### src/rtl/key_event_encoder_pkg.sv
// Shared types and helpers for the key event encoder: bus widths, the
// output FSM state type and the key-vector encode/decode functions.
package key_event_encoder_pkg;

    localparam int KEY_W  = 8;
    localparam int CODE_W = 3;

    typedef enum logic {
        ST_IDLE = 1'b0,
        ST_HOLD = 1'b1
    } evt_state_e;

    // One-hot expansion of a 3-bit key index.
    function automatic logic [KEY_W-1:0] onehot8(input logic [CODE_W-1:0] code);
        logic [KEY_W-1:0] vec;
        vec       = '0;
        vec[code] = 1'b1;
        return vec;
    endfunction

    // Index of the highest set bit; bit 7 has priority. Returns 0 for an all-zero vector.
    function automatic logic [CODE_W-1:0] prio_enc8(input logic [KEY_W-1:0] vec);
        logic [CODE_W-1:0] code;
        code = '0;
        for (int i = 0; i < KEY_W; i++) begin
            if (vec[i]) begin
                code = CODE_W'(i);
            end
        end
        return code;
    endfunction

endpackage

### src/rtl/key_debounce8.sv
// Synchronises eight raw button lines, debounces the vector as a whole and
// produces a one-cycle rise strobe for keys that newly become pressed.
module key_debounce8
    import key_event_encoder_pkg::*;
#(
    parameter int DEBOUNCE_CYCLES = 4,
    parameter int CNT_W           = 8
) (
    input  logic             clk,
    input  logic             rst,
    input  logic [KEY_W-1:0] key_in,
    output logic [KEY_W-1:0] key_stable,
    output logic [KEY_W-1:0] rise
);

    localparam logic [CNT_W-1:0] CNT_LAST = CNT_W'(DEBOUNCE_CYCLES - 1);

    logic [KEY_W-1:0] s1_q,         s1_d;
    logic [KEY_W-1:0] key_sync_q,   key_sync_d;
    logic [KEY_W-1:0] cand_q,       cand_d;
    logic [CNT_W-1:0] cnt_q,        cnt_d;
    logic [KEY_W-1:0] key_stable_q, key_stable_d;
    logic             accept;

    // Next-state for the synchroniser, candidate/counter and accepted vector.
    always_comb begin
        // NOTE: every signal written here gets a default first, so no path can leave it unassigned and infer a latch.
        s1_d         = key_in;
        key_sync_d   = s1_q;
        cand_d       = cand_q;
        cnt_d        = cnt_q;
        key_stable_d = key_stable_q;
        accept       = 1'b0;

        if (key_sync_q != cand_q) begin
            // Any bit change restarts the stability count for the whole vector.
            cand_d = key_sync_q;
            cnt_d  = '0;
        end else if (cnt_q == CNT_LAST) begin
            // Stable long enough; the counter parks here so it can never wrap.
            accept       = 1'b1;
            key_stable_d = cand_q;
        end else begin
            cnt_d = cnt_q + 1'b1;
        end
    end

    // Newly pressed keys, only on a cycle where the accepted vector is refreshed.
    assign rise       = accept ? (cand_q & ~key_stable_q) : '0;
    assign key_stable = key_stable_q;

    // State registers, all cleared by the asynchronous reset.
    always_ff @(posedge clk or posedge rst) begin
        if (rst) begin
            s1_q         <= '0;
            key_sync_q   <= '0;
            cand_q       <= '0;
            cnt_q        <= '0;
            key_stable_q <= '0;
        end else begin
            // NOTE: non-blocking assignments so every flop samples the pre-edge values of the others.
            s1_q         <= s1_d;
            key_sync_q   <= key_sync_d;
            cand_q       <= cand_d;
            cnt_q        <= cnt_d;
            key_stable_q <= key_stable_d;
        end
    end

endmodule

### src/rtl/key_event_encoder.sv
// Source side of the 8-bit key/enable bus: debounced key vector, "any key"
// enable, and one encoded valid/ready event per new key press with a sticky
// overflow flag for presses that could not be delivered.
module key_event_encoder
    import key_event_encoder_pkg::*;
#(
    parameter int DEBOUNCE_CYCLES = 4,
    parameter int CNT_W           = 8
) (
    input  logic              clk,
    input  logic              rst,
    input  logic [KEY_W-1:0]  key_in,
    input  logic              evt_ready,
    input  logic              clr_ovf,
    output logic              evt_valid,
    output logic [CODE_W-1:0] evt_code,
    output logic [KEY_W-1:0]  evt_onehot,
    output logic [KEY_W-1:0]  key_stable,
    output logic              any_pressed,
    output logic              ovf
);

    localparam logic [KEY_W-1:0] ONE = KEY_W'(1);

    logic [KEY_W-1:0]  rise;
    evt_state_e        state_q,      state_d;
    logic [CODE_W-1:0] evt_code_q,   evt_code_d;
    logic [KEY_W-1:0]  evt_onehot_q, evt_onehot_d;
    logic              ovf_q,        ovf_d;
    logic              ovf_set;
    logic              multi_rise;

    key_debounce8 #(
        .DEBOUNCE_CYCLES (DEBOUNCE_CYCLES),
        .CNT_W           (CNT_W)
    ) u_debounce (
        .clk        (clk),
        .rst        (rst),
        .key_in     (key_in),
        .key_stable (key_stable),
        .rise       (rise)
    );

    // More than one key rose together: only the highest one can be reported.
    assign multi_rise = (rise & (rise - ONE)) != '0;

    // Output FSM next-state, event payload and overflow detection.
    always_comb begin
        state_d      = state_q;
        evt_code_d   = evt_code_q;
        evt_onehot_d = evt_onehot_q;
        ovf_set      = 1'b0;

        unique case (state_q)
            ST_IDLE: begin
                if (rise != '0) begin
                    evt_code_d   = prio_enc8(rise);
                    evt_onehot_d = onehot8(prio_enc8(rise));
                    state_d      = ST_HOLD;
                    ovf_set      = multi_rise;
                end
            end
            ST_HOLD: begin
                if (evt_ready) begin
                    if (rise != '0) begin
                        // Transfer completes and the next event loads with no bubble.
                        evt_code_d   = prio_enc8(rise);
                        evt_onehot_d = onehot8(prio_enc8(rise));
                        ovf_set      = multi_rise;
                    end else begin
                        evt_code_d   = '0;
                        evt_onehot_d = '0;
                        state_d      = ST_IDLE;
                    end
                end else if (rise != '0) begin
                    // Consumer stalled: the current event stays, the new press is lost.
                    ovf_set = 1'b1;
                end
            end
            default: begin
                state_d = ST_IDLE;
            end
        endcase

        // A set in the same cycle as a clear leaves the flag set.
        ovf_d = ovf_set | (ovf_q & ~clr_ovf);
    end

    // FSM state, event payload and overflow registers.
    always_ff @(posedge clk or posedge rst) begin
        if (rst) begin
            state_q      <= ST_IDLE;
            evt_code_q   <= '0;
            evt_onehot_q <= '0;
            ovf_q        <= 1'b0;
        end else begin
            state_q      <= state_d;
            evt_code_q   <= evt_code_d;
            evt_onehot_q <= evt_onehot_d;
            ovf_q        <= ovf_d;
        end
    end

    assign evt_valid   = (state_q == ST_HOLD);
    assign evt_code    = evt_code_q;
    assign evt_onehot  = evt_onehot_q;
    assign ovf         = ovf_q;
    assign any_pressed = |key_stable;

endmodule

### config.mk
export PLATFORM = ihp-sg13g2
export DESIGN_NAME = key_event_encoder
export DESIGN_NICKNAME = d
export VERILOG_FILES = /design/src/rtl/key_event_encoder_pkg.sv /design/src/rtl/key_debounce8.sv /design/src/rtl/key_event_encoder.sv
export SDC_FILE = /design/constraint.sdc
export NUM_CORES = 1
export LEC_CHECK = 0
export ABC_AREA = 1
export BUFFER_PORTS_ARGS = -buffer_cell sg13g2_buf_2
export CAP_MARGIN = 25
export CORE_ASPECT_RATIO = 1.75
export CORE_MARGIN = 22
export CORE_UTILIZATION = 29
export DETAILED_ROUTE_END_ITERATION = 10
export SLEW_MARGIN = 15
export SYNTH_ARGS = -nofsm -noshare
export SYNTH_HDL_FRONTEND = slang
export SYNTH_HIERARCHICAL = 1
export SYNTH_SLANG_ARGS = --single-unit
### constraint.sdc
create_clock -name clk -period 1.9 [get_ports clk]
set_clock_uncertainty 0.05 [all_clocks]
set_input_delay 0.19 -clock clk [delete_from_list [all_inputs] [get_ports clk]]
set_output_delay 0.19 -clock clk [all_outputs]
set_load 0.005 [all_outputs]
### ihp-sg13g2_excerpts/config.mk
# From ihp-sg13g2/config.mk (excerpt)
# A value set with ?= is a default, which the design's own settings replace.
export DONT_USE_CELLS += \
sg13g2_lgcp_1 \
sg13g2_sighold \
sg13g2_slgcp_1 \
sg13g2_dfrbp_2
export IO_PLACER_V ?= Metal2
export IO_PLACER_H ?= Metal3
export MIN_ROUTING_LAYER    ?= Metal2
export MAX_ROUTING_LAYER    ?= Metal5
### ihp-sg13g2_excerpts/tech.lef
# From ihp-sg13g2/lef/sg13g2_tech.lef (excerpt)
LAYER Metal1
  TYPE ROUTING ;
  DIRECTION HORIZONTAL ;
  PITCH 0.42 ;
  WIDTH 0.16 ;
END Metal1
LAYER Metal2
  TYPE ROUTING ;
  DIRECTION VERTICAL ;
  PITCH 0.48 ;
  WIDTH 0.20 ;
END Metal2
LAYER Metal3
  TYPE ROUTING ;
  DIRECTION HORIZONTAL ;
  PITCH 0.42 ;
  WIDTH 0.20 ;
END Metal3
LAYER Metal4
  TYPE ROUTING ;
  DIRECTION VERTICAL ;
  PITCH 0.48 ;
  WIDTH 0.20 ;
END Metal4
LAYER Metal5
  TYPE ROUTING ;
  DIRECTION HORIZONTAL ;
  PITCH 0.42 ;
  WIDTH 0.20 ;
END Metal5
# From ihp-sg13g2/lef/sg13g2_stdcell.lef (excerpt)
SITE CoreSite
  CLASS CORE ;
  SIZE 0.48 BY 3.78 ;
END CoreSite
### ihp-sg13g2_excerpts/setRC.tcl
# From ihp-sg13g2/setRC.tcl (excerpt)
# Resistance in kohm and capacitance in pF, per um of wire. Final timing uses extracted values instead.
set_layer_rc -layer Metal2 -resistance 2.53519E-03 -capacitance 1.69121E-04
set_layer_rc -layer Metal3 -resistance 1.54329E-03 -capacitance 1.82832E-04
set_layer_rc -layer Metal4 -resistance 6.31424E-04 -capacitance 1.66454E-04
set_layer_rc -layer Metal5 -resistance 6.84051E-04 -capacitance 8.57431E-05
set_wire_rc -signal -resistance 2.07259E-03 -capacitance 1.73072E-04
set_wire_rc -clock -resistance 2.48603E-03 -capacitance 1.44812E-04
### ihp-sg13g2_excerpts/cells.lib
/* An excerpt, not the whole library; the values are those that the flow read. Cells: for some kinds
   of gate, the type with the most instances after synthesis (run 1). Some cells of the worst setup
   path after layout (run 1) are included. Delay tables are given for some arcs of that path.
   Further tables are examples, with their first few index points only. Everything else is left out.
   */
/* ihp-sg13g2/lib/sg13g2_stdcell_typ_1p20V_25C.lib */
library (sg13g2_stdcell_typ_1p20V_25C) {
  delay_model : table_lookup;
  capacitive_load_unit (1,pf);
  leakage_power_unit : "1pW";
  time_unit : "1ns";
  voltage_unit : "1V";
  nom_temperature : 25;
  nom_voltage : 1.2;
  operating_conditions (sg13g2_stdcell_typ_1p20V_25C) {
    process : 1;
    temperature : 25;
    voltage : 1.2;
  }
  power_lut_template (POWER_7x7ds1) {
    variable_1 : input_transition_time;
    variable_2 : total_output_net_capacitance;
  }
  lu_table_template (TIMING_DELAY_7x7ds1) {
    variable_1 : input_net_transition;
    variable_2 : total_output_net_capacitance;
  }
  power_lut_template (passive_POWER_7x1ds1) {
    variable_1 : input_transition_time;
  }
  cell (sg13g2_dfrbpq_1) {
    area : 48.9888;
    cell_leakage_power : 510.516;
    pin (Q) {
      direction : "output";
      function : "IQ";
    }
    pin (CLK) {
      direction : "input";
      capacitance : 0.00276968;
      rise_capacitance : 0.00296935;
      fall_capacitance : 0.00253673;
      internal_power () {
        rise_power (passive_POWER_7x1ds1) {
          index_1 ("0.0186, 0.0966");
          values ( \
            "0.0110468, 0.0106605" \
          );
        }
      }
    }
    pin (D) {
      direction : "input";
      capacitance : 0.00141962;
      rise_capacitance : 0.00140953;
      fall_capacitance : 0.00142972;
    }
    pin (RESET_B) {
      direction : "input";
      capacitance : 0.00508666;
      rise_capacitance : 0.00509659;
      fall_capacitance : 0.00507838;
    }
    ff (IQ,IQN) {
      clear : "RESET_B'";
      clocked_on : "CLK";
      next_state : "D";
    }
  }
  cell (sg13g2_inv_1) {
    area : 5.4432;
    cell_leakage_power : 63.0032;
    pin (Y) {
      direction : "output";
      function : "!(A)";
    }
    pin (A) {
      direction : "input";
      capacitance : 0.00286745;
      rise_capacitance : 0.0029192;
      fall_capacitance : 0.00281571;
    }
  }
  cell (sg13g2_nand2_1) {
    area : 7.2576;
    cell_leakage_power : 81.2456;
    pin (Y) {
      direction : "output";
      function : "!(A*B)";
      internal_power () {
        related_pin : "B";
        rise_power (POWER_7x7ds1) {
          index_1 ("0.0186, 0.0966");
          index_2 ("0.001, 0.0234, 0.039");
          values ( \
            "0.00191815, 0.00206323, 0.00203896", \
            "0.00176814, 0.00192937, 0.00193448" \
          );
        }
      }
    }
    pin (A) {
      direction : "input";
      capacitance : 0.00288593;
      rise_capacitance : 0.00292764;
      fall_capacitance : 0.00284422;
    }
    pin (B) {
      direction : "input";
      capacitance : 0.00297812;
      rise_capacitance : 0.00309603;
      fall_capacitance : 0.0028602;
    }
  }
  cell (sg13g2_nor2_1) {
    area : 7.2576;
    cell_leakage_power : 82.9235;
    pin (Y) {
      direction : "output";
      function : "!(A+B)";
    }
    pin (A) {
      direction : "input";
      capacitance : 0.00304068;
      rise_capacitance : 0.00301218;
      fall_capacitance : 0.00306918;
    }
    pin (B) {
      direction : "input";
      capacitance : 0.00291906;
      rise_capacitance : 0.00299277;
      fall_capacitance : 0.00284534;
    }
  }
  cell (sg13g2_nor2_2) {
    area : 10.8864;
    pin (Y) {
      direction : "output";
      function : "!(A+B)";
      timing () {
        related_pin : "B";
        timing_sense : negative_unate;
        timing_type : combinational;
        cell_fall (TIMING_DELAY_7x7ds1) {
          index_1 ("0.0186, 0.0966, 0.174, 0.3294, 0.6408, 1.263, 2.5074");
          index_2 ("0.001, 0.0234, 0.039, 0.0648, 0.108, 0.18, 0.3");
          values ( \
            "0.0197571, 0.0476104, 0.0650549, 0.0937577, 0.141823, 0.221673, 0.354802", \
            "0.0386333, 0.0870498, 0.10944, 0.141944, 0.191559, 0.271936, 0.405015", \
            "0.0485818, 0.112864, 0.141504, 0.180362, 0.23623, 0.320312, 0.454285", \
            "0.060578, 0.150354, 0.188545, 0.239802, 0.308881, 0.40617, 0.549165", \
            "0.0757694, 0.202549, 0.257308, 0.327136, 0.420615, 0.5438, 0.714947", \
            "0.0931214, 0.270547, 0.349765, 0.451501, 0.580804, 0.751288, 0.973879", \
            "0.108972, 0.352664, 0.46555, 0.612956, 0.803258, 1.04346, 1.35258" \
          );
        }
      }
    }
    pin (A) {
      direction : "input";
      capacitance : 0.00580332;
      rise_capacitance : 0.0057576;
      fall_capacitance : 0.00584904;
    }
    pin (B) {
      direction : "input";
      capacitance : 0.00560432;
      rise_capacitance : 0.00575112;
      fall_capacitance : 0.00545751;
    }
  }
  cell (sg13g2_o21ai_1) {
    area : 9.072;
    cell_leakage_power : 126.64;
    pin (Y) {
      direction : "output";
      function : "!((A1+A2)*B1)";
      timing () {
        related_pin : "A1";
        timing_sense : negative_unate;
        timing_type : combinational;
        cell_rise (TIMING_DELAY_7x7ds1) {
          index_1 ("0.0186, 0.0966, 0.174, 0.3294, 0.6408, 1.263, 2.5074");
          index_2 ("0.001, 0.0234, 0.039, 0.0648, 0.108, 0.18, 0.3");
          values ( \
            "0.0668415, 0.223627, 0.330984, 0.508018, 0.804765, 1.29807, 2.12143", \
            "0.0953483, 0.256032, 0.363672, 0.540956, 0.837477, 1.33134, 2.15476", \
            "0.113884, 0.283765, 0.391799, 0.569293, 0.86581, 1.36012, 2.18272", \
            "0.14018, 0.334521, 0.447091, 0.626565, 0.923634, 1.41808, 2.24234", \
            "0.177062, 0.419033, 0.545726, 0.737104, 1.04045, 1.5361, 2.35958", \
            "0.230108, 0.545586, 0.69841, 0.92049, 1.25197, 1.76604, 2.59242", \
            "0.311662, 0.729801, 0.929623, 1.20332, 1.59581, 2.17108, 3.04503" \
          );
        }
      }
    }
    pin (A1) {
      direction : "input";
      capacitance : 0.00337155;
      rise_capacitance : 0.00346418;
      fall_capacitance : 0.00327892;
    }
    pin (A2) {
      direction : "input";
      capacitance : 0.0033406;
      rise_capacitance : 0.00352754;
      fall_capacitance : 0.00315366;
    }
    pin (B1) {
      direction : "input";
      capacitance : 0.00320963;
      rise_capacitance : 0.00329962;
      fall_capacitance : 0.00311964;
    }
  }
}
### Cells and area after synthesis (run 1), for the excerpt's cell types

Cells by type:

| cell type | count | area of all instances (µm²) |
|---|---|---|
| dfrbpq_1 | 53 | 2596.4 |
| nand2_1 | 53 | 384.7 |
| nor2_1 | 25 | 181.4 |
| inv_1 | 13 | 70.8 |
| o21ai_1 | 10 | 90.7 |
| nor2_2 | 8 | 87.1 |
| types not in the excerpt (16) | 70 | 742.1 |
| total | 232 | 4153.2 |

### Slew, load and delay along the final worst setup path (run 1)

With extracted wires. A load is pins plus wire; the timer also models wire resistance, so a delay can differ from the table's value at that load.

| launch | value |
|---|---|
| path type | flip-flop to flip-flop |
| launch clock arrival | 0.1740 ns |

Arc by arc:

| cell type | timing arc | transitions | wire delay to the input (ns) | slew at the input (ns) | load capacitance (pF) | cell delay (ns) | output arrival (ns) |
|---|---|---|---|---|---|---|---|
| dfrbpq_1 | CLK to Q | rise to rise | 0.0000 | 0.0292 | 0.0140 | 0.1994 | 0.3734 |
| xnor2_1 | B to Y | rise to rise | 0.0001 | 0.0655 | 0.0057 | 0.1016 | 0.4751 |
| nand2_1 | B to Y | rise to fall | 0.0000 | 0.0809 | 0.0073 | 0.0836 | 0.5588 |
| nor2_2 | B to Y | fall to rise | 0.0001 | 0.0594 | 0.0172 | 0.0960 | 0.6548 |
| buf_2 | A to X | rise to rise | 0.0004 | 0.0908 | 0.0402 | 0.1512 | 0.8064 |
| nand4_1 | B to Y | rise to fall | 0.0004 | 0.0914 | 0.0116 | 0.1818 | 0.9885 |
| nor2_2 | B to Y | fall to rise | 0.0002 | 0.1611 | 0.0184 | 0.1352 | 1.1240 |
| nor2_2 | B to Y | rise to fall | 0.0003 | 0.1143 | 0.0293 | 0.1018 | 1.2261 |
| nand2_2 | A to Y | fall to rise | 0.0003 | 0.0695 | 0.0070 | 0.0432 | 1.2696 |
| nor2_2 | A to Y | rise to fall | 0.0001 | 0.0355 | 0.0197 | 0.0545 | 1.3241 |
| nand2_2 | A to Y | fall to rise | 0.0004 | 0.0428 | 0.0066 | 0.0352 | 1.3597 |
| nand2_2 | A to Y | rise to fall | 0.0001 | 0.0283 | 0.0319 | 0.0996 | 1.4593 |
| buf_2 | A to X | fall to fall | 0.0010 | 0.1049 | 0.0324 | 0.1429 | 1.6033 |
| o21ai_1 | A1 to Y | fall to rise | 0.0003 | 0.0629 | 0.0038 | 0.1026 | 1.7062 |

| at the end point | value |
|---|---|
| arrival | 1.7062 ns |
| data required time | 1.8938 ns |
| path slack | 0.1876 ns |

==> results of run 1 <==
[metal layers]
layer / vias up / global-route usage / share of wire / wire [um]
Metal3: 34 / 0.0519 / 0.39 / 2590
Metal4: 0 / 0 / 0.022 / 148
Metal2: 662 / 0.0982 / 0.58 / 3850
Metal1: 878 / - / - / -
Metal5: - / 0 / 0 / 0
[area by class of cell]
| cell class | instances | area (um2) |
|---|---|---|
| Fill cell | 927 | 9290 |
| Sequential cell | 53 | 2600 |
| Multi-Input combinational cell | 151 | 1350 |
| Timing Repair Buffer | 49 | 423 |
| Clock buffer | 9 | 212 |
| Inverter | 16 | 96.2 |
| Clock inverter | 3 | 16.3 |
[logic make-up (layout without fill, tap and decap cells)]
logic type | Yosys count | after routing
flops | 53 | 53
buf+inv | 28 | 77
compound gates | 17 | 17
simple gates | 126 | 126
xor+xnor | 8 | 8
[stage by stage]
step / area, um2 / power [W]
2_1_floorplan: 4150 / 0.00157
3_3_place_gp: 4440 / 0.00159
4_1_cts: 4670 / 0.00221
6_report: 4700 / 0.00219
3_5_place_dp: 4440 / 0.00159
5_1_grt: 4700 / 0.00226
[worst register-to-register path: stages, from the launching register on]
cell	delay (ps)
sg13g2_dfrbpq_1	200
sg13g2_xnor2_1	100
sg13g2_nand2_1	80
sg13g2_nor2_2	100
sg13g2_buf_2	150
sg13g2_nand4_1	180
sg13g2_nor2_2	140
sg13g2_nor2_2	100
sg13g2_nand2_2	40
sg13g2_nor2_2	50
sg13g2_nand2_2	40
sg13g2_nand2_2	100
sg13g2_buf_2	140
sg13g2_o21ai_1	100
[registers in the layout, indices dropped and copies added (netlist names)]
register	cells
evt_onehot	8
u_debounce/cand_q	8
u_debounce/cnt_q	8
u_debounce/key_stable	8
u_debounce/key_sync_d	8
u_debounce/key_sync_q	8
evt_code	3
evt_valid	1
ovf	1
[Yosys cell counts]
| cell | number | share of area |
|---|---|---|
| sg13g2_and2_1 | 1 | 0.0022 |
| sg13g2_nor4_1 | 2 | 0.0052 |
| sg13g2_nor2b_2 | 1 | 0.0031 |
| sg13g2_dfrbpq_1 | 53 | 0.63 |
| sg13g2_nand4_1 | 9 | 0.024 |
| sg13g2_buf_8 | 1 | 0.0057 |
| sg13g2_o21ai_1 | 10 | 0.022 |
| sg13g2_nand2_1 | 53 | 0.093 |
| sg13g2_nor2_2 | 8 | 0.021 |
| sg13g2_nor3_1 | 5 | 0.011 |
| sg13g2_buf_1 | 8 | 0.014 |
| sg13g2_nor3_2 | 1 | 0.0039 |
| sg13g2_inv_1 | 13 | 0.017 |
| sg13g2_nor2_1 | 25 | 0.044 |
| sg13g2_a21oi_1 | 7 | 0.015 |
| sg13g2_xnor2_1 | 8 | 0.028 |
| sg13g2_inv_2 | 2 | 0.0035 |
| sg13g2_nand3_1 | 9 | 0.020 |
| sg13g2_buf_4 | 3 | 0.010 |
| sg13g2_inv_4 | 1 | 0.0026 |
| sg13g2_nand2_2 | 10 | 0.026 |
| sg13g2_nor2b_1 | 2 | 0.0044 |
[power by group]
part	internal (W)	total [W]	switching [W]
Clock	0.000353	0.000614	0.000260
Sequential	0.00152	0.00153	0.00000807
Combinational	0.0000192	0.0000465	0.0000273
[cells in the final DEF (no fill, tap or decap)]
master,synthesis,routed
sg13g2_o21ai_1,10,10
sg13g2_nor3_2,1,1
sg13g2_inv_1,13,16
sg13g2_nor4_1,2,2
sg13g2_dfrbpq_1,53,53
sg13g2_nand4_1,9,9
sg13g2_nand2_1,53,53
sg13g2_nor2_1,25,20
sg13g2_xnor2_1,8,8
sg13g2_nand3_1,9,9
sg13g2_inv_2,2,2
sg13g2_and2_1,1,1
sg13g2_buf_2,0,37
sg13g2_nor2_2,8,13
sg13g2_a21oi_1,7,7
sg13g2_nor2b_1,2,2
sg13g2_buf_8,1,9
sg13g2_nor3_1,5,5
sg13g2_nand2_2,10,10
sg13g2_inv_4,1,1
sg13g2_nor2b_2,1,1
sg13g2_buf_1,8,12
[repair_timing]
item | CTS | global route
setup buffers | 0 | 1
resized for setup | 0 | 6
setup endpoints to repair | 0 | 11
[path summary, 6_finish.rpt]
path,startpoint,end,cells past startpoint,slack (ps)
worst max-delay path,u_debounce/cand_q[0]$_DFFE_PP0P_,evt_onehot[5]$_DFFE_PP0P_,13,190
min in group asynchronous,rst,u_debounce/key_sync_q[4]$_DFF_PP0_,2,270
worst min-delay path,key_in[2],u_debounce/key_sync_d[2]$_DFF_PP0_,1,50
worst max register to register,u_debounce/cand_q[0]$_DFFE_PP0P_,evt_onehot[5]$_DFFE_PP0P_,13,190
worst min register to register,u_debounce/key_sync_d[7]$_DFF_PP0_,u_debounce/key_sync_q[7]$_DFF_PP0_,0,140
max in group asynchronous,rst,u_debounce/key_stable[7]$_DFFE_PP0P_,4,1020
==> qor.yml, run 1 <==
ant_nets: 0
core_region_area_um2: 14000
worst-endpoint-arrival_ps: 1710
avgRoutedWirePerCell_um: 23.4
grt_first_pass_wirelength_um: 10600
post_synth_num_cell_types: 22
endpoint_kind_of_the_worst_setup_timing_path: "flop"
pre_cts_ws_ps: 83.8
finalSetupViolCount: 0
tapCellCount: 0
vdd.ir_drop.worst_uv: 4760
vias: 1574
cts_tree: "built"
synth-compound-area-share: 0.0371
synth.net_count: 244
max_fanout_violation_count: 0
slew_violations: 0
hold-worst-slack_ps: 50.5
io_pins: 34
synthXorXnorAreaFrac: 0.0280
tightestPinTransition_ps: 218
critPathMaxStageDelay_ps: 200
starting_utilization_of_the_core_area: 0.297
layoutNonFillerInstCount: 281
ffs_latches_synth: 53
crit_path_frequent_cell: "sg13g2_nor2_2"
grt_pass1_vias: 1611
post_synth_instance_area_um2: 4150
worstSetupPathType: "flop to flop"
route.detailed.vias_per_inst: 5.60
worstPathMaxFanout: 8
cp-start-kind: "flop"
synth.yosys.seq_area_share: 0.625
clkLatencyLatePin_ps: 170
slowest_stage: "sg13g2_dfrbpq_1"
grt_max_degree: 9
power.density_cell_area_nw_per_um2: 466
area_growth_pct: 13.1
synth_comb_area_leader: "simple AND/OR/NAND/NOR gates"
final_wirelength_um: 6590
num_antenna_cells: 0
row_count: 41
dp.cells: 268
number_of_clock_sinks_seen_by_cts: 53
run_status: "finished clean"
number_of_nets_in_the_final_layout: 292
crit_required_ps: 1890
finalSetupTns_ps: 0
maxCapViolCount: 0
timing.critical_path.max_delay_family: "simple AND/OR/NAND/NOR gates"
antenna_found_initial: 0
post_synth_mux_area_share: 0
cp.buffers_inverters: 2
fp.dieArea_um2: 27200
synth_simple_gate_area_frac: 0.256
slew_limit_headroom: 0.913
path_cells: "xnor2_1 -> nand2_1 -> nor2_2 -> buf_2 -> nand4_1 -> nor2_2 -> nor2_2 -> nand2_2 -> nor2_2 -> nand2_2 -> nand2_2 -> buf_2 -> o21ai_1"
drt_drc_violations_left: 0
port-buffer-count: 33
cts_max_path_buffers: 2
grtUsageTotal: 0.0362
power_leakage_nw: 599
grt_setup_unrepaired: "false"
layout.core_utilization: 0.336
postSynthAreaPerCell_um2: 17.9
root_buffer: "sg13g2_buf_8"
final_hold_viol_count: 0
gp_congestion: 0.490
horizontal_die_dimension_um: 134
fin_crit_ps: 1710
cts_h_tree_lvls: 3
fmaxAchievable_mhz: 584
global_route_congestion_overflow_total: 0
synth_cells: 232
ys.warnings.count: 4
die_h_um: 202
postCtsHoldBufs: 0
iteration_count_of_the_initial_detailed_routing_pass: 4
first_drt_iteration_drcs: 92
final_min_period_over_clock_period: 0.901
cts_made_buffers: 9
final_layout_size_suffix_gt1_frac: 0.263
finalWorstSetupSlack_ps: 188
hold_class: "primary input to flop"
clk_pin_slew_ps: 30
dpl.hpwl_um: 5220
Note: power is estimated with default switching activity, not from simulation.
==> run 2: changes to the inputs <==
==> constraint.sdc (replaced) <==
create_clock -name clk -period 2 [get_ports clk]
set_clock_uncertainty 0.05 [all_clocks]
set_input_delay 0.2 -clock clk [delete_from_list [all_inputs] [get_ports clk]]
set_output_delay 0.2 -clock clk [all_outputs]
set_load 0.005 [all_outputs]
==> qor.yml, run 2 (synthesis gave the netlist of run 1 again) <==
run_status: "finished clean"
number_of_clock_sinks_seen_by_cts: 53  # unchanged
gp_congestion: 0.493  # +0.65%
design_area_um2: 4660  # -0.70%
final_hold_viol_count: 0  # unchanged
fmaxAchievable_mhz: 548  # -6.2%
row_count: 41  # unchanged
area_growth_pct: 12.3
slew_limit_headroom: 0.913  # about the same
final_min_period_over_clock_period: 0.913  # +0.0119
grt_pass1_vias: 1600  # -0.68%
die_h_um: 202  # unchanged
finalSetupTns_ps: 0  # unchanged
clk_pin_slew_ps: 30  # about the same
core_region_area_um2: 14000  # unchanged
dpl.hpwl_um: 5280  # +1.2%
root_buffer: "sg13g2_buf_8"
horizontal_die_dimension_um: 134  # unchanged
global_route_congestion_overflow_total: 0  # unchanged
route.layer.metal2.wl_um: 3750  # -2.4%
cts_h_tree_lvls: 3  # unchanged
drt_drc_violations_left: 0  # unchanged
crit_required_ps: 1990  # +100 ps
endpoint_kind_of_the_worst_setup_timing_path: "flop"
cts_tree: "built"
fin_crit_ps: 1830  # +114 ps
num_antenna_cells: 0  # unchanged
grt_first_pass_wirelength_um: 10700  # +0.89%
max_fanout_violation_count: 0  # unchanged
power_leakage_nw: 602  # +0.53%
grtUsageTotal: 0.0363  # +0.0000747
slew_violations: 0  # unchanged
route.detailed.vias_per_inst: 5.78  # +3.3%
first_drt_iteration_drcs: 87  # -5.4%
dpl-instance-area_um2: 4430  # -0.29%
fill_cells: 922  # -0.54%
avgRoutedWirePerCell_um: 23.8  # +1.4%
worstSetupPathType: "flop to flop"
maxCapViolCount: 0  # unchanged
vias: 1614  # +2.5%
fp.dieArea_um2: 27200  # unchanged
tightestPinTransition_ps: 218  # +0.228 ps
power.density_cell_area_nw_per_um2: 445  # -4.6%
mostFrequentLayoutCells: "sg13g2_nand2_1 (53), sg13g2_dfrbpq_1 (53), sg13g2_buf_2 (33)"
metal4WireLength_um: 265  # +79%
cp-start-kind: "flop"
grt_setup_unrepaired: "false"
iteration_count_of_the_initial_detailed_routing_pass: 4  # unchanged
vdd.ir_drop.worst_uv: 3430  # -28%
final_wirelength_um: 6630  # +0.70%
postCtsHoldBufs: 0  # unchanged
starting_utilization_of_the_core_area: 0.297  # unchanged
tapCellCount: 0  # unchanged
clkLatencyLatePin_ps: 170  # about the same
worstPathMaxFanout: 8  # unchanged
grt_max_degree: 9  # unchanged
worst-endpoint-arrival_ps: 1810  # +100 ps
cts_max_path_buffers: 2  # unchanged
port-buffer-count: 33  # unchanged
hold_class: "primary input to flop"
cts_made_buffers: 9  # unchanged
final_layout_size_suffix_gt1_frac: 0.240  # -0.0232
number_of_nets_in_the_final_layout: 290  # -0.68%
finalSetupViolCount: 0  # unchanged
antenna_found_initial: 0  # unchanged
ant_nets: 0  # unchanged
io_pins: 34  # unchanged
metal3_wirelength_um: 2610  # +0.89%
run 2: cell types whose count changed in the layout (fill, tap and decap cells not counted), sizes merged:
cell / before / now
buf: 58 / 56
run 2: through the flow:
step / setup slack [ps] / hold WS [ps] / cells / utilization / total power [W]
detailed placement: 190 / 134 / 267 / 0.317 / 0.00151
finish: 174 / 66.0 / 279 / 0.334 / 0.00207
global route: 17.2 / 43.4 / 279 / 0.334 / 0.00214
global placement: 214 / 134 / 267 / 0.317 / 0.00151
CTS: 141 / 49.2 / 279 / 0.333 / 0.00209
floorplan: 518 / 134 / 232 / - / 0.00149
run 2: final cells by class:
| class | count | area, um2 | area share |
|---|---|---|---|
| Clock buffer | 9 | 212 | 0.0455 |
| Inverter | 16 | 96.2 | 0.0206 |
| Sequential cell | 53 | 2600 | 0.557 |
| Multi-Input combinational cell | 151 | 1340 | 0.288 |
| Timing Repair Buffer | 47 | 401 | 0.0860 |
| Clock inverter | 3 | 16.3 | 0.00350 |
run 2: path summary, 6_finish.rpt:
check                                                         from                              endpoint  slack [ps]  cells after the start
worst max-delay path              u_debounce/cand_q[0]$_DFFE_PP0P_               evt_code[1]$_DFFE_PP0P_         170                     13
max in group asynchronous                                      rst    u_debounce/key_sync_q[7]$_DFF_PP0_        1060                      4
min in group asynchronous                                      rst  u_debounce/key_stable[1]$_DFFE_PP0P_         310                      2
worst max register to register    u_debounce/cand_q[0]$_DFFE_PP0P_               evt_code[1]$_DFFE_PP0P_         170                     13
worst min-delay path                                     key_in[4]    u_debounce/key_sync_d[4]$_DFF_PP0_          70                      1
worst min register to register  u_debounce/key_sync_d[3]$_DFF_PP0_    u_debounce/key_sync_q[3]$_DFF_PP0_         140                      0
run 2: where the power goes:
group          internal (W)   total, W  switching (W)
Sequential          0.00145    0.00145     0.00000797
Combinational     0.0000178  0.0000443      0.0000265
Clock              0.000335   0.000577       0.000241
run 2: per-layer routing:
| metal | track usage | share of wire |
|---|---|---|
| Metal5 | 0 | 0 |
| Metal4 | 0 | 0.040 |
| Metal3 | 0.0516 | 0.39 |
| Metal2 | 0.0989 | 0.57 |
run 2: critical path: stages (launching register included):
cell and delay, ps:
sg13g2_dfrbpq_1 200, sg13g2_xnor2_1 110, sg13g2_nand2_1 100, sg13g2_nor2_2 100, sg13g2_buf_1 180, sg13g2_nand4_1 200, sg13g2_nor2_2 150, sg13g2_nor2_2 100
sg13g2_nand2_2 60, sg13g2_nor2_2 50, sg13g2_nand2_2 30, sg13g2_nand2_2 90, sg13g2_buf_1 150, sg13g2_o21ai_1 120
run 2: timing repair:
item,4_1_cts,5_1_grt
endpoints found under the hold margin,0,0
endpoints found under the setup margin,0,7
resized for setup,0,2
setup buffers,0,0
==> run 3: changes to the inputs <==
--- a/config.mk
+++ b/config.mk
@@ -12,6 +12,7 @@
 export CORE_MARGIN = 22
 export CORE_UTILIZATION = 29
 export DETAILED_ROUTE_END_ITERATION = 10
+export RECOVER_POWER = 100
 export SLEW_MARGIN = 15
 export SYNTH_ARGS = -nofsm -noshare
 export SYNTH_HDL_FRONTEND = slang
==> constraint.sdc (replaced) <==
create_clock -name clk -period 2 [get_ports clk]
set_clock_uncertainty 0.05 [all_clocks]
set_input_delay 0.4 -clock clk [delete_from_list [all_inputs] [get_ports clk]]
set_output_delay 0.4 -clock clk [all_outputs]
set_load 0.005 [all_outputs]
==> qor.yml, run 3 (synthesis gave the netlist of run 1 again) <==
area_growth_pct: 11.0
route.detailed.vias_per_inst: 5.63  # -2.6%
row_count: 41  # unchanged
port-buffer-count: 33  # unchanged
final_common_cell: "sg13g2_nand2_1"
worst_r2r_path_depth: 13  # unchanged
io_pins: 34  # unchanged
cts_h_tree_lvls: 3  # unchanged
cts_made_buffers: 9  # unchanged
hold-path-endpoint: "u_debounce/key_sync_q[0]$_DFF_PP0_"
cts.repair_timing.setup_buffer_count: 0  # unchanged
tightestPinTransition_ps: 227  # +8.91 ps
run_status: "finished clean"
ant_nets: 0  # unchanged
first_drt_iteration_drcs: 86  # -1.1%
vias: 1572  # -2.6%
horizontal_die_dimension_um: 134  # unchanged
fin_crit_ps: 1820  # -11.2 ps
dpl.hpwl_um: 5260  # -0.35%
r2r_start: "u_debounce/cand_q[7]$_DFFE_PP0P_"
vdd.ir_drop.worst_uv: 5210  # +52%
gp_congestion: 0.493  # unchanged
avgRoutedWirePerCell_um: 23.5  # -1.1%
worstPathMaxFanout: 8  # unchanged
worst_hold_path.num_cells: 0  # -1
antenna_found_initial: 0  # unchanged
iteration_count_of_the_initial_detailed_routing_pass: 4  # unchanged
grtUsageTotal: 0.0359  # -0.000448
finalSetupTns_ps: 0  # unchanged
cts_tree: "built"
multi_input_area_um2: 1330  # -1.1%
finalSetupViolCount: 0  # unchanged
worst-endpoint-arrival_ps: 1810  # about the same
regToRegSetupSlack_ps: 180  # about the same
endpoint_kind_of_the_worst_setup_timing_path: "flop"
final_hold_viol_count: 0  # unchanged
tapCellCount: 0  # unchanged
fp.dieArea_um2: 27200  # unchanged
cp-start-kind: "flop"
crit_reg_reg_endpoint: "evt_onehot[6]$_DFFE_PP0P_"
fill_cells: 938  # +1.7%
global_route_congestion_overflow_total: 0  # unchanged
num_antenna_cells: 0  # unchanged
hold_class: "flop to flop"
final_wirelength_um: 6560  # -1.1%
number_of_clock_sinks_seen_by_cts: 53  # unchanged
power.density_cell_area_nw_per_um2: 452  # +1.6%
power_leakage_nw: 602  # about the same
grt_first_pass_wirelength_um: 10300  # -3.7%
worstSetupPathType: "flop to flop"
final_min_period_over_clock_period: 0.908  # -0.00559
starting_utilization_of_the_core_area: 0.297  # unchanged
grt_pass1_vias: 1558  # -2.6%
final_layout_size_suffix_gt1_frac: 0.147  # -0.0932
max_fanout_violation_count: 0  # unchanged
layoutNonFillerInstCount: 279  # unchanged
root_buffer: "sg13g2_buf_8"
grt_setup_unrepaired: "false"
dp.cells: 267  # unchanged
slew_limit_headroom: 0.909  # -0.00355
number_of_nets_in_the_final_layout: 290  # unchanged
holdCritStartpoint: "u_debounce/key_sync_d[0]$_DFF_PP0_"
clkLatencyLatePin_ps: 180  # about the same
core_region_area_um2: 14000  # unchanged
die_h_um: 202  # unchanged
fmaxAchievable_mhz: 551  # +0.62%
mostFrequentLayoutCells: "sg13g2_nand2_1 (54), sg13g2_dfrbpq_1 (53), sg13g2_buf_1 (36)"
cts_max_path_buffers: 2  # unchanged
maxCapViolCount: 0  # unchanged
crit_required_ps: 2000  # about the same
drt_drc_violations_left: 0  # unchanged
grt_max_degree: 9  # unchanged
area_taken_by_flip_flops_and_latches_um2: 2600  # unchanged
slew_violations: 0  # unchanged
clk_pin_slew_ps: 30  # about the same
[run 3: cell count changes in the layout (fill, tap and decap cells not counted)]
cell | before | now
sg13g2_buf_1 | 14 | 36
sg13g2_buf_2 | 33 | 11
sg13g2_nand2_1 | 53 | 54
sg13g2_nand2_2 | 10 | 9
sg13g2_nor2_1 | 23 | 25
sg13g2_nor2_2 | 10 | 8
sg13g2_nor2b_1 | 2 | 3
sg13g2_nor2b_2 | 1 | 0
[run 3: area by class of cell]
cell class	instances	share of cell area
Sequential cell	53	0.563
Multi-Input combinational cell	151	0.288
Timing Repair Buffer	47	0.0783
Clock buffer	9	0.0460
Inverter	16	0.0209
Clock inverter	3	0.00354
[run 3: per-layer routing]
metal / wire length [um] / up-vias / GRT usage
Metal3: 2570 / 28 / 0.0505
Metal2: 3850 / 666 / 0.0984
Metal5: 0 / - / 0
Metal1: - / 878 / -
Metal4: 135 / 0 / 0
[run 3: how the worst max path moves through the flow]
stage / slack, ps / to / start
2_1_floorplan: 520 / evt_onehot[3]$_DFFE_PP0P_ / u_debounce/cand_q[6]$_DFFE_PP0P_
3_3_place_gp: 210 / evt_onehot[4]$_DFFE_PP0P_ / u_debounce/cand_q[7]$_DFFE_PP0P_
3_5_place_dp: 170 / evt_onehot[6]$_DFFE_PP0P_ / u_debounce/cand_q[7]$_DFFE_PP0P_
4_1_cts: 120 / evt_onehot[6]$_DFFE_PP0P_ / u_debounce/cand_q[7]$_DFFE_PP0P_
5_1_grt: 20 / evt_onehot[6]$_DFFE_PP0P_ / u_debounce/cnt_q[5]$_DFFE_PP0P_
6_report: 180 / evt_onehot[6]$_DFFE_PP0P_ / u_debounce/cand_q[7]$_DFFE_PP0P_
[run 3: critical path: stages (launching register included)]
cell and delay [ps]:
sg13g2_dfrbpq_1 210, sg13g2_xnor2_1 110, sg13g2_nand2_1 90, sg13g2_nor2_2 110, sg13g2_buf_2 150, sg13g2_nand4_1 160, sg13g2_nor2_1 150, sg13g2_nor2_1 140
sg13g2_nand2_2 60, sg13g2_nor2_2 50, sg13g2_nand2_2 30, sg13g2_nand2_2 90, sg13g2_buf_1 160, sg13g2_o21ai_1 110
[run 3: metrics by stage]
stage                     utilization  total power, W  worst slack (ps)  cell area (um2)  hold slack [ps]
final                           0.330         0.00208               185             4610              140
after global routing            0.330         0.00214              20.0             4610              144
after CTS                       0.333         0.00210               119             4660              140
after detailed placement        0.317         0.00151               166             4430              134
after global placement          0.317         0.00151               214             4430              134
after floorplan                     -         0.00149               518             4150              134
[run 3: report_power, final]
group / switching, W / internal, W / total (W)
clock: 0.000252 / 0.000335 / 0.000588
combinational: 0.0000254 / 0.0000171 / 0.0000425
sequential: 0.00000776 / 0.00144 / 0.00145
total: 0.000285 / 0.00180 / 0.00208
[run 3: timing repair]
action | CTS | global route
endpoints found under the setup margin | 0 | 8
hold buffers | 0 | 0
endpoints found under the hold margin | 0 | 0
resized for setup | 0 | 2
